===== config.mk =====
export PLATFORM = ihp-sg13g2
export DESIGN_NAME = instr_mem_ctrl_flat
export DESIGN_NICKNAME = d
export VERILOG_FILES = /design/src/rtl/instr_mem_ctrl_if.sv /design/src/rtl/instr_mem_ctrl.sv /design/src/flat_wrapper.sv
export SDC_FILE = /design/constraint.sdc
export NUM_CORES = 1
export LEC_CHECK = 0
export BUFFER_PORTS_ARGS = -buffer_cell sg13g2_buf_2
export CAP_MARGIN = 20
export CORE_MARGIN = 20
export CORE_UTILIZATION = 37
export CTS_CLUSTER_DIAMETER = 120
export DETAILED_ROUTE_END_ITERATION = 16
export MAX_ROUTING_LAYER = Metal4
export PLACE_DENSITY_LB_ADDON = 0.12
export REMOVE_ABC_BUFFERS = 1
export SYNTH_ARGS = -nofsm -noshare
export SYNTH_HDL_FRONTEND = slang
export SYNTH_SLANG_ARGS = --single-unit

===== constraint.sdc =====
create_clock -name clk -period 1.1 [get_ports clk]
set_input_delay 0.055 -clock clk [delete_from_list [all_inputs] [get_ports clk]]
set_output_delay 0.055 -clock clk [all_outputs]
set_load 0.01 [all_outputs]

===== src/rtl/instr_mem_ctrl_if.sv =====
// instr_mem_ctrl_if: fetch, loader, memory-port and power signals of the instruction memory controller.
interface instr_mem_ctrl_if;
   logic        fetch_req;
   logic [14:0] fetch_addr;
   logic        fetch_gnt;
   logic        fetch_rvalid;
   logic [31:0] fetch_rdata;
   logic        load_req;
   logic [14:0] load_addr;
   logic [31:0] load_wdata;
   logic [7:0]  load_mask;
   logic        load_gnt;
   logic        pwr_off_req;
   logic [14:0] mem_addr;
   logic [31:0] mem_data_in;
   logic [7:0]  mem_mask_wren;
   logic        mem_wren;
   logic        mem_chip_sel;
   logic [31:0] mem_data_out;
   logic        mem_standby;
   logic        mem_sleep;
   logic        mem_poweroff;
   logic [2:0]  pwr_state;
   logic        contents_lost;
   modport slave (
      input  fetch_req, fetch_addr, load_req, load_addr, load_wdata, load_mask, pwr_off_req, mem_data_out,
      output fetch_gnt, fetch_rvalid, fetch_rdata, load_gnt, mem_addr, mem_data_in, mem_mask_wren,
             mem_wren, mem_chip_sel, mem_standby, mem_sleep, mem_poweroff, pwr_state, contents_lost
   );
   modport master (
      output fetch_req, fetch_addr, load_req, load_addr, load_wdata, load_mask, pwr_off_req, mem_data_out,
      input  fetch_gnt, fetch_rvalid, fetch_rdata, load_gnt, mem_addr, mem_data_in, mem_mask_wren,
             mem_wren, mem_chip_sel, mem_standby, mem_sleep, mem_poweroff, pwr_state, contents_lost
   );
endinterface


===== src/rtl/instr_mem_ctrl.sv =====
// instr_mem_ctrl: round-robin fetch/loader arbiter for the instruction memory port
// with an idle-driven standby/sleep/poweroff sequencer.
module instr_mem_ctrl #(
   parameter int IDLE_STANDBY = 16,
   parameter int IDLE_SLEEP   = 256,
   parameter int WAKE_CYCLES  = 3
) (
   input logic             clk,
   input logic             reset,
   instr_mem_ctrl_if.slave bus
);
   localparam int IW = $clog2(IDLE_SLEEP + 1);
   localparam int WW = $clog2(WAKE_CYCLES + 1);
   localparam logic [IW-1:0] STBY_N  = IW'(IDLE_STANDBY);
   localparam logic [IW-1:0] SLEEP_N = IW'(IDLE_SLEEP);
   localparam logic [WW-1:0] WAKE_N  = WW'(WAKE_CYCLES);
   typedef enum logic [2:0] {ACTIVE = 3'd0, STANDBY = 3'd1, SLEEP = 3'd2, WAKE = 3'd3, OFF = 3'd4} pwr_e;
   pwr_e          state_q, state_d;
   logic [IW-1:0] idle_q, idle_d;
   logic [WW-1:0] wake_q, wake_d;
   logic          rr_q, rr_d;
   logic          rvalid_q, lost_q;
   logic          any_req, f_gnt, l_gnt;
   // rr_q=1 means the loader was granted last, so fetch wins the next tie
   assign any_req = bus.fetch_req | bus.load_req;
   assign f_gnt   = state_q == ACTIVE && bus.fetch_req && (!bus.load_req || rr_q);
   assign l_gnt   = state_q == ACTIVE && bus.load_req && !(bus.fetch_req && rr_q);
   always_ff @(posedge clk) begin
      if (reset) begin
         state_q  <= ACTIVE;
         idle_q   <= '0;
         wake_q   <= '0;
         rr_q     <= 1'b1;
         rvalid_q <= 1'b0;
         lost_q   <= 1'b0;
      end else begin
         state_q  <= state_d;
         idle_q   <= idle_d;
         wake_q   <= wake_d;
         rr_q     <= rr_d;
         rvalid_q <= f_gnt;
         lost_q   <= lost_q | (state_d == OFF);
      end
   end
   always_comb begin
      state_d = state_q;
      wake_d  = wake_q;
      rr_d    = (f_gnt | l_gnt) ? l_gnt : rr_q;
      idle_d  = (f_gnt | l_gnt) ? '0 :
                (state_q == WAKE || state_q == OFF) ? '0 :
                (idle_q == SLEEP_N) ? idle_q : idle_q + 1'b1;
      // an issued fetch must deliver its read data before the memory powers off
      if (bus.pwr_off_req && !f_gnt) begin
         state_d = OFF;
      end else begin
         case (state_q)
            ACTIVE:  state_d = (!any_req && idle_q >= STBY_N) ? STANDBY : ACTIVE;
            STANDBY: begin
               state_d = any_req ? WAKE : (idle_q >= SLEEP_N) ? SLEEP : STANDBY;
               wake_d  = any_req ? WW'(1) : wake_q;
            end
            SLEEP: begin
               state_d = any_req ? WAKE : SLEEP;
               wake_d  = any_req ? WAKE_N : wake_q;
            end
            WAKE: begin
               state_d = (wake_q <= WW'(1)) ? ACTIVE : WAKE;
               wake_d  = wake_q - 1'b1;
            end
            OFF: begin
               state_d = WAKE;
               wake_d  = WAKE_N;
            end
            default: state_d = ACTIVE;
         endcase
      end
   end
   always_comb begin
      bus.fetch_gnt     = f_gnt;
      bus.load_gnt      = l_gnt;
      bus.fetch_rvalid  = rvalid_q;
      bus.fetch_rdata   = rvalid_q ? bus.mem_data_out : '0;
      bus.mem_chip_sel  = f_gnt | l_gnt;
      bus.mem_wren      = l_gnt;
      bus.mem_addr      = f_gnt ? bus.fetch_addr : l_gnt ? bus.load_addr : '0;
      bus.mem_data_in   = l_gnt ? bus.load_wdata : '0;
      bus.mem_mask_wren = l_gnt ? bus.load_mask : '0;
      bus.mem_standby   = state_q == STANDBY;
      bus.mem_sleep     = state_q == SLEEP;
      bus.mem_poweroff  = state_q == OFF;
      bus.pwr_state     = state_q;
      bus.contents_lost = lost_q;
   end
endmodule


===== src/flat_wrapper.sv =====
// flat-port wrapper written by rule: the top's interface ports become plain ports
module instr_mem_ctrl_flat 
#(
   parameter int IDLE_STANDBY = 16,
   parameter int IDLE_SLEEP   = 256,
   parameter int WAKE_CYCLES  = 3
)
  (clk, reset, bus_fetch_req, bus_fetch_addr, bus_load_req, bus_load_addr, bus_load_wdata, bus_load_mask, bus_pwr_off_req, bus_mem_data_out, bus_fetch_gnt, bus_fetch_rvalid, bus_fetch_rdata, bus_load_gnt, bus_mem_addr, bus_mem_data_in, bus_mem_mask_wren, bus_mem_wren, bus_mem_chip_sel, bus_mem_standby, bus_mem_sleep, bus_mem_poweroff, bus_pwr_state, bus_contents_lost);
  instr_mem_ctrl_if bus_i ();
  input logic clk;
  input logic reset;
  input wire logic [$bits(bus_i.fetch_req)-1:0] bus_fetch_req;
  input wire logic [$bits(bus_i.fetch_addr)-1:0] bus_fetch_addr;
  input wire logic [$bits(bus_i.load_req)-1:0] bus_load_req;
  input wire logic [$bits(bus_i.load_addr)-1:0] bus_load_addr;
  input wire logic [$bits(bus_i.load_wdata)-1:0] bus_load_wdata;
  input wire logic [$bits(bus_i.load_mask)-1:0] bus_load_mask;
  input wire logic [$bits(bus_i.pwr_off_req)-1:0] bus_pwr_off_req;
  input wire logic [$bits(bus_i.mem_data_out)-1:0] bus_mem_data_out;
  output wire logic [$bits(bus_i.fetch_gnt)-1:0] bus_fetch_gnt;
  output wire logic [$bits(bus_i.fetch_rvalid)-1:0] bus_fetch_rvalid;
  output wire logic [$bits(bus_i.fetch_rdata)-1:0] bus_fetch_rdata;
  output wire logic [$bits(bus_i.load_gnt)-1:0] bus_load_gnt;
  output wire logic [$bits(bus_i.mem_addr)-1:0] bus_mem_addr;
  output wire logic [$bits(bus_i.mem_data_in)-1:0] bus_mem_data_in;
  output wire logic [$bits(bus_i.mem_mask_wren)-1:0] bus_mem_mask_wren;
  output wire logic [$bits(bus_i.mem_wren)-1:0] bus_mem_wren;
  output wire logic [$bits(bus_i.mem_chip_sel)-1:0] bus_mem_chip_sel;
  output wire logic [$bits(bus_i.mem_standby)-1:0] bus_mem_standby;
  output wire logic [$bits(bus_i.mem_sleep)-1:0] bus_mem_sleep;
  output wire logic [$bits(bus_i.mem_poweroff)-1:0] bus_mem_poweroff;
  output wire logic [$bits(bus_i.pwr_state)-1:0] bus_pwr_state;
  output wire logic [$bits(bus_i.contents_lost)-1:0] bus_contents_lost;
  assign bus_i.fetch_req = bus_fetch_req;
  assign bus_i.fetch_addr = bus_fetch_addr;
  assign bus_i.load_req = bus_load_req;
  assign bus_i.load_addr = bus_load_addr;
  assign bus_i.load_wdata = bus_load_wdata;
  assign bus_i.load_mask = bus_load_mask;
  assign bus_i.pwr_off_req = bus_pwr_off_req;
  assign bus_i.mem_data_out = bus_mem_data_out;
  assign bus_fetch_gnt = bus_i.fetch_gnt;
  assign bus_fetch_rvalid = bus_i.fetch_rvalid;
  assign bus_fetch_rdata = bus_i.fetch_rdata;
  assign bus_load_gnt = bus_i.load_gnt;
  assign bus_mem_addr = bus_i.mem_addr;
  assign bus_mem_data_in = bus_i.mem_data_in;
  assign bus_mem_mask_wren = bus_i.mem_mask_wren;
  assign bus_mem_wren = bus_i.mem_wren;
  assign bus_mem_chip_sel = bus_i.mem_chip_sel;
  assign bus_mem_standby = bus_i.mem_standby;
  assign bus_mem_sleep = bus_i.mem_sleep;
  assign bus_mem_poweroff = bus_i.mem_poweroff;
  assign bus_pwr_state = bus_i.pwr_state;
  assign bus_contents_lost = bus_i.contents_lost;
  instr_mem_ctrl #(.IDLE_STANDBY(IDLE_STANDBY), .IDLE_SLEEP(IDLE_SLEEP), .WAKE_CYCLES(WAKE_CYCLES)) u_core (.clk(clk), .reset(reset), .bus(bus_i));
endmodule

===== ihp-sg13g2_excerpts/config.mk =====
# Some lines of ihp-sg13g2/config.mk
# A value set with ?= is a default, which the design's own settings replace.
export DONT_USE_CELLS += \
sg13g2_lgcp_1 \
sg13g2_sighold \
sg13g2_slgcp_1 \
sg13g2_dfrbp_2
export MIN_ROUTING_LAYER    ?= Metal2
export MAX_ROUTING_LAYER    ?= Metal5

===== ihp-sg13g2_excerpts/tech.lef =====
# Some lines of ihp-sg13g2/lef/sg13g2_tech.lef
LAYER Metal1
  TYPE ROUTING ;
  DIRECTION HORIZONTAL ;
  PITCH 0.42 ;
  WIDTH 0.16 ;
END Metal1
LAYER Metal2
  TYPE ROUTING ;
  DIRECTION VERTICAL ;
  PITCH 0.48 ;
  WIDTH 0.20 ;
END Metal2
LAYER Metal3
  TYPE ROUTING ;
  DIRECTION HORIZONTAL ;
  PITCH 0.42 ;
  WIDTH 0.20 ;
END Metal3
LAYER Metal4
  TYPE ROUTING ;
  DIRECTION VERTICAL ;
  PITCH 0.48 ;
  WIDTH 0.20 ;
END Metal4
LAYER Metal5
  TYPE ROUTING ;
  DIRECTION HORIZONTAL ;
  PITCH 0.42 ;
  WIDTH 0.20 ;
END Metal5
# Some lines of ihp-sg13g2/lef/sg13g2_stdcell.lef
SITE CoreSite
  CLASS CORE ;
  SIZE 0.48 BY 3.78 ;
END CoreSite

===== ihp-sg13g2_excerpts/setRC.tcl =====
# Some lines of ihp-sg13g2/setRC.tcl
# kohm/um and pF/um, for estimates until the routed wires are extracted.
set_layer_rc -layer Metal2 -resistance 2.53519E-03 -capacitance 1.69121E-04
set_layer_rc -layer Metal3 -resistance 1.54329E-03 -capacitance 1.82832E-04
set_layer_rc -layer Metal4 -resistance 6.31424E-04 -capacitance 1.66454E-04
set_layer_rc -layer Metal5 -resistance 6.84051E-04 -capacitance 8.57431E-05
set_wire_rc -signal -resistance 2.07259E-03 -capacitance 1.73072E-04
set_wire_rc -clock -resistance 2.48603E-03 -capacitance 1.44812E-04

===== ihp-sg13g2_excerpts/cells.lib =====
/* Excerpt of the cell library that the flow read, with its values unchanged. It holds, for a
   selection of cell families, the type with the most instances after synthesis of run 1. Some cells
   of the worst setup path after synthesis of run 1 are included. Delay tables are given for some
   arcs of that path. Everything else is left out. */
/* ihp-sg13g2/lib/sg13g2_stdcell_typ_1p20V_25C.lib */
library (sg13g2_stdcell_typ_1p20V_25C) {
  delay_model : table_lookup;
  capacitive_load_unit (1,pf);
  leakage_power_unit : "1pW";
  time_unit : "1ns";
  voltage_unit : "1V";
  input_threshold_pct_fall : 50;
  input_threshold_pct_rise : 50;
  nom_temperature : 25;
  nom_voltage : 1.2;
  output_threshold_pct_fall : 50;
  output_threshold_pct_rise : 50;
  slew_lower_threshold_pct_fall : 20;
  slew_lower_threshold_pct_rise : 20;
  slew_upper_threshold_pct_fall : 80;
  slew_upper_threshold_pct_rise : 80;
  operating_conditions (sg13g2_stdcell_typ_1p20V_25C) {
    process : 1;
    temperature : 25;
    voltage : 1.2;
  }
  lu_table_template (TIMING_DELAY_7x7ds1) {
    variable_1 : input_net_transition;
    variable_2 : total_output_net_capacitance;
  }
  cell (sg13g2_and2_1) {
    area : 9.072;
    cell_leakage_power : 137.61;
    pin (X) {
      direction : "output";
      function : "(A*B)";
    }
    pin (A) {
      direction : "input";
      capacitance : 0.00254256;
      rise_capacitance : 0.00254437;
      fall_capacitance : 0.00254074;
    }
    pin (B) {
      direction : "input";
      capacitance : 0.00253612;
      rise_capacitance : 0.0025895;
      fall_capacitance : 0.00248274;
    }
  }
  cell (sg13g2_buf_2) {
    area : 9.072;
    pin (X) {
      direction : "output";
      function : "A";
      timing () {
        related_pin : "A";
        timing_sense : positive_unate;
        timing_type : combinational;
        cell_rise (TIMING_DELAY_7x7ds1) {
          index_1 ("0.0186, 0.0966, 0.174, 0.3294, 0.6408, 1.263, 2.5074");
          index_2 ("0.001, 0.0468, 0.078, 0.1296, 0.216, 0.36, 0.6");
          values ( \
            "0.0560683, 0.126202, 0.169967, 0.241918, 0.362315, 0.562233, 0.895548", \
            "0.0935084, 0.164723, 0.20844, 0.280341, 0.400506, 0.601202, 0.934418", \
            "0.117733, 0.190429, 0.234213, 0.306203, 0.42641, 0.626761, 0.960431", \
            "0.152792, 0.229717, 0.272788, 0.344359, 0.46425, 0.664215, 0.997503", \
            "0.200937, 0.287749, 0.330368, 0.401223, 0.520785, 0.719891, 1.05289", \
            "0.26609, 0.368462, 0.411913, 0.48229, 0.601108, 0.800279, 1.13212", \
            "0.354724, 0.48041, 0.528316, 0.600564, 0.719995, 0.917843, 1.24889" \
          );
        }
      }
    }
    pin (A) {
      direction : "input";
      capacitance : 0.00261926;
      rise_capacitance : 0.002663;
      fall_capacitance : 0.00257552;
    }
  }
  cell (sg13g2_dfrbpq_1) {
    area : 48.9888;
    pin (Q) {
      direction : "output";
      function : "IQ";
      timing () {
        related_pin : "CLK";
        timing_sense : non_unate;
        timing_type : rising_edge;
        cell_rise (TIMING_DELAY_7x7ds1) {
          index_1 ("0.0186, 0.0966, 0.174, 0.3294, 0.6408, 1.263, 2.5074");
          index_2 ("0.001, 0.0234, 0.039, 0.0648, 0.108, 0.18, 0.3");
          values ( \
            "0.156312, 0.221556, 0.264872, 0.336742, 0.456284, 0.655461, 0.98727", \
            "0.193883, 0.259702, 0.303134, 0.374646, 0.494267, 0.693571, 1.02603", \
            "0.219552, 0.28525, 0.328671, 0.400172, 0.519756, 0.718981, 1.05283", \
            "0.258003, 0.323679, 0.367198, 0.438686, 0.558207, 0.75734, 1.0894", \
            "0.313349, 0.378983, 0.422406, 0.494019, 0.613563, 0.812697, 1.14462", \
            "0.389671, 0.455303, 0.498808, 0.570266, 0.689911, 0.889149, 1.22102", \
            "0.492522, 0.55849, 0.601935, 0.673454, 0.793027, 0.992345, 1.32417" \
          );
        }
      }
    }
    pin (CLK) {
      direction : "input";
      capacitance : 0.00276968;
      rise_capacitance : 0.00296935;
      fall_capacitance : 0.00253673;
    }
    pin (D) {
      direction : "input";
      capacitance : 0.00141962;
      rise_capacitance : 0.00140953;
      fall_capacitance : 0.00142972;
    }
    pin (RESET_B) {
      direction : "input";
      capacitance : 0.00508666;
      rise_capacitance : 0.00509659;
      fall_capacitance : 0.00507838;
    }
    ff (IQ,IQN) {
      clear : "RESET_B'";
      clocked_on : "CLK";
      next_state : "D";
    }
  }
  cell (sg13g2_inv_1) {
    area : 5.4432;
    cell_leakage_power : 63.0032;
    pin (Y) {
      direction : "output";
      function : "!(A)";
    }
    pin (A) {
      direction : "input";
      capacitance : 0.00286745;
      rise_capacitance : 0.0029192;
      fall_capacitance : 0.00281571;
    }
  }
  cell (sg13g2_nand2_1) {
    area : 7.2576;
    cell_leakage_power : 81.2456;
    pin (Y) {
      direction : "output";
      function : "!(A*B)";
    }
    pin (A) {
      direction : "input";
      capacitance : 0.00288593;
      rise_capacitance : 0.00292764;
      fall_capacitance : 0.00284422;
    }
    pin (B) {
      direction : "input";
      capacitance : 0.00297812;
      rise_capacitance : 0.00309603;
      fall_capacitance : 0.0028602;
    }
  }
  cell (sg13g2_o21ai_1) {
    area : 9.072;
    cell_leakage_power : 126.64;
    pin (Y) {
      direction : "output";
      function : "!((A1+A2)*B1)";
    }
    pin (A1) {
      direction : "input";
      capacitance : 0.00337155;
      rise_capacitance : 0.00346418;
      fall_capacitance : 0.00327892;
    }
    pin (A2) {
      direction : "input";
      capacitance : 0.0033406;
      rise_capacitance : 0.00352754;
      fall_capacitance : 0.00315366;
    }
    pin (B1) {
      direction : "input";
      capacitance : 0.00320963;
      rise_capacitance : 0.00329962;
      fall_capacitance : 0.00311964;
    }
  }
}

Word-level counts from Yosys, hierarchy flattened
Cells that the tools add are included.
- register bits after elaboration: 17
- logic and storage cells: 55
- input bits: 107
- output and inout port bits: 99
- equality and inequality tests: 8
- add/subtract/negate cells: 2
- multiplexer cells: 15
- $lt $le $gt $ge: 3
- reduce and logical (&&, ||, !) cells: 17
- bitwise logic cells: 4
- operators by type and width (kind ; number):
    32-bit two-way mux ; 2
    15-bit two-way mux ; 2
    3-bit case mux with 5 select lines ; 1
    9-bit by 1-bit adder with 9-bit output, second input constant ; 1
    9-bit == test, second input constant ; 1
    9-bit by 5-bit greater-or-equal comparator with 1-bit output, second input constant ; 1
    9-bit greater-or-equal comparator, second input constant ; 1
    2-bit two-way mux ; 4
    8-bit two-way mux ; 1
    2-bit case mux with 4 select lines ; 1
    1-bit logical AND ; 7
    3-bit by 2-bit == test with 1-bit output, second input constant ; 2
    3-bit == test, second input constant ; 2
    3-bit two-way mux ; 2
    1-bit zero test ; 4
    2-bit by 1-bit inequality test with 1-bit output, second input constant ; 2
    4-bit AND reduction ; 1
    4-bit nonzero test ; 1
    3-bit by 1-bit == test with 1-bit output, second input constant ; 1
    3-bit zero test ; 1
    1-bit OR ; 3
    3-bit OR reduction ; 1
    2-bit by 1-bit less-or-equal comparator with 1-bit output, second input constant ; 1
    1-bit logical OR ; 2
    3 further kinds ; 4

Depth between registers and ports, before layout
Gate-level depths: netlist of run 1.
- word-level depth: 8
- depth in mapped cells: 5
- depth with buffers taken out: 4

Worst setup path after synthesis of run 1
Ideal clock, no wire load.
- path type: reg2reg
- start point: reg u_core.state_q[2] (netlist: u_core.bus.pwr_state[2])
- end point: reg u_core.wake_q[0]
- clock period less this slack: 910 ps
- data arrival time: 771 ps
- setup time: 138 ps
- cell stages (with the launch flop): 6
- buffers on the path: 1
- slack: 190 ps
- path through: dfrbpq_1 buf_2 nor2_1 a21o_1 or3_1 a221oi_1
- word-level cells in the longest chain between the ends: 7
- RTL lines (what ; line ; source):
    from (decl) ; instr_mem_ctrl.sv:18 ; pwr_e state_q, state_d;
    from (signal assigned) ; instr_mem_ctrl.sv:37 ; state_q <= state_d;
    3-bit zero test ; instr_mem_ctrl.sv:26 ; assign f_gnt = state_q == ACTIVE && bus.fetch_req && (!bus.load_req || rr_q);
    1-bit logical AND (2 in series) ; instr_mem_ctrl.sv:26 ;
    1-bit zero test ; instr_mem_ctrl.sv:53 ; if (bus.pwr_off_req && !f_gnt) begin
    1-bit logical AND ; instr_mem_ctrl.sv:53 ;
    1-bit NOT (no line) ; - ;
    4-bit AND reduction (no line) ; - ;
    to (signal assigned) ; instr_mem_ctrl.sv:39 ; wake_q <= wake_d;
    to (decl) ; instr_mem_ctrl.sv:20 ; logic [WW-1:0] wake_q, wake_d;
Parallel ways exist; a longest one is shown, timed or not.
A chain may end at the register's enable or synchronous reset.

Worst setup path in the final report of run 1
- start point: reg u_core.state_q[1] (netlist: u_core.bus.pwr_state[1])
- end point: out bus_mem_addr[2]
- word-level cells in the longest chain between the ends: 5
- RTL lines (what ; line ; source):
    3-bit zero test (*) ; instr_mem_ctrl.sv:26, instr_mem_ctrl.sv:27 ;
    1-bit logical AND (2 in series) ; instr_mem_ctrl.sv:27 ; assign l_gnt = state_q == ACTIVE && bus.load_req && !(bus.fetch_req && rr_q);
    15-bit two-way mux ; instr_mem_ctrl.sv:85 ; bus.mem_addr = f_gnt ? bus.fetch_addr : l_gnt ? bus.load_addr : '0;
    15-bit two-way mux (*) ; instr_mem_ctrl.sv:85 ;
    to (decl) ; flat_wrapper.sv:24 ; output wire logic [$bits(bus_i.mem_addr)-1:0] bus_mem_addr;
Mark *: on every way between the ends. The rest lies on a longest branch, timed or not.

Cells and area after synthesis of run 1, for the excerpt's cell types
- instances and area (cell ; number ; area of all instances (sq um)):
    and2_1 ; 78 ; 707.6
    inv_1 ; 23 ; 125.2
    o21ai_1 ; 21 ; 190.5
    nand2_1 ; 21 ; 152.4
    dfrbpq_1 ; 17 ; 832.8
    buf_2 ; 4 ; 36.3
    types not in the excerpt (22) ; 78 ; 861.8
    all cells ; 242 ; 2906.6

Slew, load and delay along the worst setup path after synthesis of run 1
Ideal clock, no wire load.
- path type: reg2reg
- clock arrival at the launching flip-flop: 0.0000 ns
- arcs (cell ; timing arc ; edge in and out ; slew at the input (ns) ; fanout ; output load (pF) ; arc delay (ns) ; arrival at the output (ns)):
    dfrbpq_1 ; CLK -> Q ; rise -> rise ; 0.0000 ; 4 ; 0.0210 ; 0.2055 ; 0.2055
    buf_2 ; A -> X ; rise -> rise ; 0.0939 ; 10 ; 0.0326 ; 0.1413 ; 0.3468
    nor2_1 ; B -> Y ; rise -> fall ; 0.0778 ; 1 ; 0.0028 ; 0.0436 ; 0.3904
    a21o_1 ; A2 -> X ; fall -> fall ; 0.0313 ; 3 ; 0.0077 ; 0.1250 ; 0.5155
    or3_1 ; C -> X ; fall -> fall ; 0.0412 ; 1 ; 0.0030 ; 0.1275 ; 0.6430
    a221oi_1 ; A2 -> Y ; fall -> rise ; 0.0343 ; 1 ; 0.0014 ; 0.1284 ; 0.7714
- data arrival time: 0.7714 ns
- data required time: 0.9618 ns
- slack: 0.1905 ns

==> results of run 1 <==
==> power by group through the flow <==
| stage | clock [W] | sequential (W) | combinational (W) |
|---|---|---|---|
| 2_1_floorplan | 0 | 0.000907 | 0.000275 |
| 3_3_place_gp | 0 | 0.000894 | 0.000715 |
| 3_5_place_dp | 0 | 0.000895 | 0.000726 |
| 4_1_cts | 0.000336 | 0.000885 | 0.000823 |
| 5_1_grt | 0.000356 | 0.000888 | 0.000938 |
| 6_report | 0.000331 | 0.000885 | 0.000881 |
==> stage by stage <==
step / setup TNS [ns] / power, W / area (sq um) / setup WS, ns / utilization
final: -0.5224 / 0.002098 / 5431 / -0.06014 / 0.7394
after global routing: -4.320 / 0.002182 / 5431 / -0.1304 / 0.7394
after CTS: -0.6810 / 0.002044 / 5280 / -0.03149 / 0.7189
after detailed placement: 0 / 0.001621 / 4906 / 0.02040 / 0.6680
after global placement: 0 / 0.001608 / 4906 / 0.05042 / 0.6680
after floorplan: -2.346 / 0.001182 / 2818 / -0.1719 / -
==> cell usage after synthesis <==
library cell,number,area [sq um]
a21o_1,4,50.80
nor4_1,3,32.66
nor2_1,15,108.9
a221oi_1,4,58.06
buf_1,7,50.80
nor3_2,1,16.33
and2_1,78,707.6
and3_2,1,12.70
tiehi,1,7.258
a22oi_1,1,10.85
and4_1,1,14.52
or3_1,2,25.40
a21oi_1,5,45.36
nand4_1,1,10.89
o21ai_1,21,190.5
or2_1,2,18.14
nor2b_1,4,36.29
nand2b_1,3,27.22
buf_8,5,117.9
nor3_1,2,18.14
inv_1,23,125.2
or4_1,1,14.52
nand3_1,6,54.43
dfrbpq_1,17,832.8
buf_2,4,36.29
xnor2_1,3,43.55
xor2_1,6,87.09
nand2_1,21,152.4
==> state kept, by name (all words and copies together), names as in the netlist <==
| register | flops |
|---|---|
| u_core.idle_q | 9 |
| u_core.bus.pwr_state | 3 |
| u_core.wake_q | 2 |
| u_core.bus.contents_lost | 1 |
| u_core.bus.fetch_rvalid | 1 |
| u_core.rr_q | 1 |
==> cells by family after synthesis <==
logic type,share of synthesized area
AND/OR/NAND/NOR,0.4301
buffers and inverters,0.1136
AO/OA/AOI/OAI,0.1223
flip-flops,0.2865
XOR/XNOR,0.04494
other,0.002497
==> repair_timing <==
action / 4_1_cts / 5_1_grt
pin swaps: 18 / 20
gates resized for setup: 39 / 15
endpoints found under the setup margin: 54 / 63
setup buffers: 9 / 4
==> metal layers <==
metal / track usage / vias up / routed length, um
Metal3: 0.1552 / 56 / 6025
Metal5: - / - / 0
Metal1: - / 1259 / -
Metal2: 0.2544 / 1075 / 7095
Metal4: 0 / 0 / 284
==> worst max-delay path, stage by stage (launching register included) <==
cell	delay (ns)
dfrbpq_2	0.19
nor3_2	0.10
and3_2	0.21
buf_8	0.11
buf_2	0.09
nand2_2	0.05
o21ai_1	0.04
buf_2	0.11
==> layout make-up <==
class	instances	area [sq um]
tie cells	17	123.4
fillers	366	1914
flip-flops and latches	17	836.4
repair buffers	243	2471
inverters	23	125.2
multi-input cells	185	1785
clock inverters	3	16.33
clock buffers	5	72.58
==> final timing paths <==
| path | to | slack (ns) | cells after the start |
|---|---|---|---|
| worst max register to register | u_core.idle_q[6]$_SDFFE_PP0N_ | 0.06 | 7 |
| worst min register to register | u_core.bus.contents_lost$_SDFF_PP0_ | 0.29 | 2 |
| worst min-delay path | u_core.wake_q[0]$_SDFFE_PP0P_ | 0.02 | 2 |
| worst max-delay path | bus_mem_addr[2] | -0.06 | 7 |
==> impl_metrics.ini, run 1 <==
[global_route]
grt_usage = 0.1383
first_global_vias = 2211
antenna_found_initial = 0
grt_pass1_wl_um = 17520
grt_max_degree = 9
gr-total-overflow = 0

[sta]
fmax_ghz = 0.8620
setup_ws_ns = -0.06014
rsz0062_at_grt = yes
drv_slew = 0
drv_fanout = 0
period_minus_slack_ns = 1.160
hold_viol = 0
finClkSkew_ns = 0.003947
finalCritPeriodShare = 1.055
max_slew_margin = 0.9192
setup_viol = 40
worstMarginPinSlew_ns = 0.2026
hold_ws_ns = 0.01709

[setup_path]
path_class = reg -> out
r2r_start = u_core.bus.pwr_state[1]$_SDFF_PP0_
endpoint_kind = output port
setup.worst_path.start = u_core.bus.pwr_state[1]$_SDFF_PP0_
cp_max_fo = 8
cp.required_ns = 1.04
start_kind = flop
critPathArrivalTime_ns = 1.11

[floorplan]
fp-row-count = 22
ioPinCount = 206
die_area_sq_um = 16550
start_util = 0.3958
tap_cells = 0
die_h_um = 128.6
die_w_um = 128.6
core_sq_um = 7345

[placement]
hpwl_um = 11550
globalplace.congestion = 0.6823
dp.cells = 473
io_buffers = 205

[hold_path]
hold_start = reset
hold_class = in -> reg

[clock_network]
htreeDepth = 2
tritoncts = built
clkLatencyLatePin_ns = 0.19
numCtsBuffers = 5
path_clk_slew_ns = 0.04
cts-root-buf = buf_4
cts_hold_buf = 0
clk_path_buf_depth = 2
clock_sinks = 17

[cells_and_area]
layout_commonest_cell = buf_2
final_cell_mix = 210 x buf_2, 77 x and2_1, 26 x inv_1, 21 x o21ai_1, 17 x tiehi
antenna_cells = 0
syn_to_final_growth_pct = 86.83
nNetsFinal = 599
drive_gt1_frac = 0.5112
final_cell_count_no_fill = 493

[job]
maxCapViolCount = 0

[yosys]
ys_types = 28
avgSynthCellArea_sq_um = 12.01
seq_area_frac_synth = 0.2865
ys_ff_latch = 17
synth_cells = 242
yosys_warnings = 1
netlist_area_sq_um = 2907

[power_and_ir_drop]
intPower_w = 0.001528
p_seq_frac = 0.422
irDropWorstVdd_uv = 5514
p_switching_w = 0.0005699
p_sw_frac = 0.2717
p_clk_frac = 0.158
combinationalPowerShare = 0.420
powerDensity_nw_per_um2 = 386.3
leakage_nw = 169.0

[routing]
first_pass_iters = 4
drcViolationCount = 0
post_drt_wl_per_cell_um = 27.19
viasPerCell = 4.848
drt_iter0_drc = 102
wl_um = 13410
vias = 2390
ant_nets = 0

[run_status]
status = finished with violations
violations = negative setup slack
No activity file was read; power rests on OpenSTA's default activity.
==> run 2: changes to the inputs <==
--- a/config.mk
+++ b/config.mk
@@ -14,6 +14,7 @@
 export MAX_ROUTING_LAYER = Metal4
 export PLACE_DENSITY_LB_ADDON = 0.12
 export REMOVE_ABC_BUFFERS = 1
+export SETUP_SLACK_MARGIN = 0.4
 export SYNTH_ARGS = -nofsm -noshare
 export SYNTH_HDL_FRONTEND = slang
 export SYNTH_SLANG_ARGS = --single-unit
==> impl_metrics.ini, run 2 (synthesis results as in run 1) <==
[clock_network]
clk_path_buf_depth = 2
numCtsBuffers = 5
cts-root-buf = buf_4
clkLatencyLatePin_ns = 0.19
htreeDepth = 2
cts_hold_buf = 0
tritoncts = built
clock_sinks = 17
path_clk_slew_ns = 0.04

[routing]
viasPerCell = 5.344
vias = 2763
first_pass_iters = 4
drcViolationCount = 0
ant_nets = 0
post_drt_wl_per_cell_um = 30.52
wl_um = 15780
drt_iter0_drc = 177

[floorplan]
start_util = 0.3958
ioPinCount = 206
die_w_um = 128.6
die_h_um = 128.6
tap_cells = 0
fp-row-count = 22
core_sq_um = 7345
die_area_sq_um = 16550

[setup_path]
rrSetupSlack_ns = -0.03
timing.rr.end = u_core.bus.pwr_state[0]$_SDFF_PP0_
cp.required_ns = 1.04
endpoint_kind = output port
r2r_cells = 7
start_kind = flop
crit_path_end = bus_mem_addr[2]
path_class = reg -> out
setup.worst_path.start = u_core.bus.pwr_state[2]$_SDFF_PP0_
r2r_start = u_core.bus.pwr_state[2]$_SDFF_PP0_
critPathArrivalTime_ns = 1.17
cp_max_fo = 8

[global_route]
antenna_found_initial = 0
grt_pass1_wl_um = 18420
gr-total-overflow = 0
first_global_vias = 2290
grt_max_degree = 9
grt_usage = 0.1455

[cells_and_area]
final_cell_count_no_fill = 517
fill_cells = 297
drive_gt1_frac = 0.5667
nNetsFinal = 623
syn_to_final_growth_pct = 108.7
final_cell_mix = 208 x buf_2, 77 x and2_1, 30 x buf_8, 23 x inv_1, 22 x buf_1
top_register = u_core.idle_q
largest_register_ffs = 9
antenna_cells = 0
layout_commonest_cell = buf_2
fin_util = 0.8258

[sta]
drv_slew = 0
hold_viol = 0
worstMarginPinSlew_ns = 0.1786
fmax_ghz = 0.8138
setup_ws_ns = -0.1288
max_slew_margin = 0.9288
drv_fanout = 0
period_minus_slack_ns = 1.229
finalCritPeriodShare = 1.117
rsz0062_at_grt = yes
setup_viol = 54
finClkSkew_ns = 0.004688
finalSetupTns_ns = -2.104

[placement]
globalplace.congestion = 0.6823
dp.cells = 473
hpwl_um = 11550
io_buffers = 205

[power_and_ir_drop]
leakage_nw = 151.2
irDropWorstVdd_uv = 5865
powerDensity_nw_per_um2 = 379.6

[run_status]
violations = negative setup slack
status = finished with violations

[hold_path]
hold_class = in -> reg

[job]
maxCapViolCount = 0
run 2: what timing repair did:
action,4_1_cts,5_1_grt
pin swaps,34,28
setup buffers,25,11
endpoints found under the setup margin,109,114
gates resized for setup,88,35
run 2: cell type report:
class | count | area, sq um | share of cell area
tie cells | 17 | 123.4 | 0.02034
flip-flops and latches | 17 | 847.3 | 0.1397
clock buffers | 5 | 72.58 | 0.01197
clock inverters | 3 | 16.33 | 0.002692
inverters | 23 | 137.9 | 0.02273
repair buffers | 267 | 3010 | 0.4963
multi-input cells | 185 | 1858 | 0.3063
run 2: stage by stage:
step           hold WS, ns  instance area [sq um]  total power, W  setup slack, ns
2_1_floorplan       0.1108                   2818        0.001182          -0.1719
3_3_place_gp        0.2080                   4906        0.001608          0.05042
3_5_place_dp        0.2174                   4906        0.001621          0.02040
4_1_cts            0.02427                   5683        0.002148         -0.03053
5_1_grt            0.02732                   6066        0.002380          -0.1732
6_report           0.03779                   6066        0.002303          -0.1288
run 2: layer usage:
| layer | wire (um) | up-vias | share of wire | GRT usage |
|---|---|---|---|---|
| Metal1 | - | 1315 | - | - |
| Metal2 | 8476 | 1318 | 0.54 | 0.2758 |
| Metal3 | 6562 | 130 | 0.42 | 0.1571 |
| Metal4 | 740 | 0 | 0.047 | 0 |
| Metal5 | 0 | - | 0 | - |
run 2: power by group:
group	switching [W]	internal, W
registers	0.0000172	0.000873
clock network	0.000154	0.000175
logic	0.000471	0.000613
total	0.000642	0.00166
run 2: worst min path at each step:
| stage | slack [ns] | startpoint | end | cells after the start |
|---|---|---|---|---|
| CTS | 0.02 | reset | u_core.wake_q[0]$_SDFFE_PP0P_ | 2 |
| global route | 0.03 | reset | u_core.wake_q[0]$_SDFFE_PP0P_ | 2 |
| floorplan | 0.11 | reset | u_core.bus.pwr_state[0]$_SDFF_PP0_ | 1 |
| detailed placement | 0.22 | reset | u_core.wake_q[0]$_SDFFE_PP0P_ | 2 |
| global placement | 0.21 | reset | u_core.wake_q[0]$_SDFFE_PP0P_ | 2 |
| finish | 0.04 | reset | u_core.wake_q[0]$_SDFFE_PP0P_ | 2 |
run 2: worst max-delay path, stage by stage (launching register included):
cell and delay [ns]:
dfrbpq_2 0.20, nor3_2 0.11, and3_2 0.21, buf_8 0.12
buf_2 0.09, nand2_2 0.06, o21ai_1 0.07, buf_2 0.13
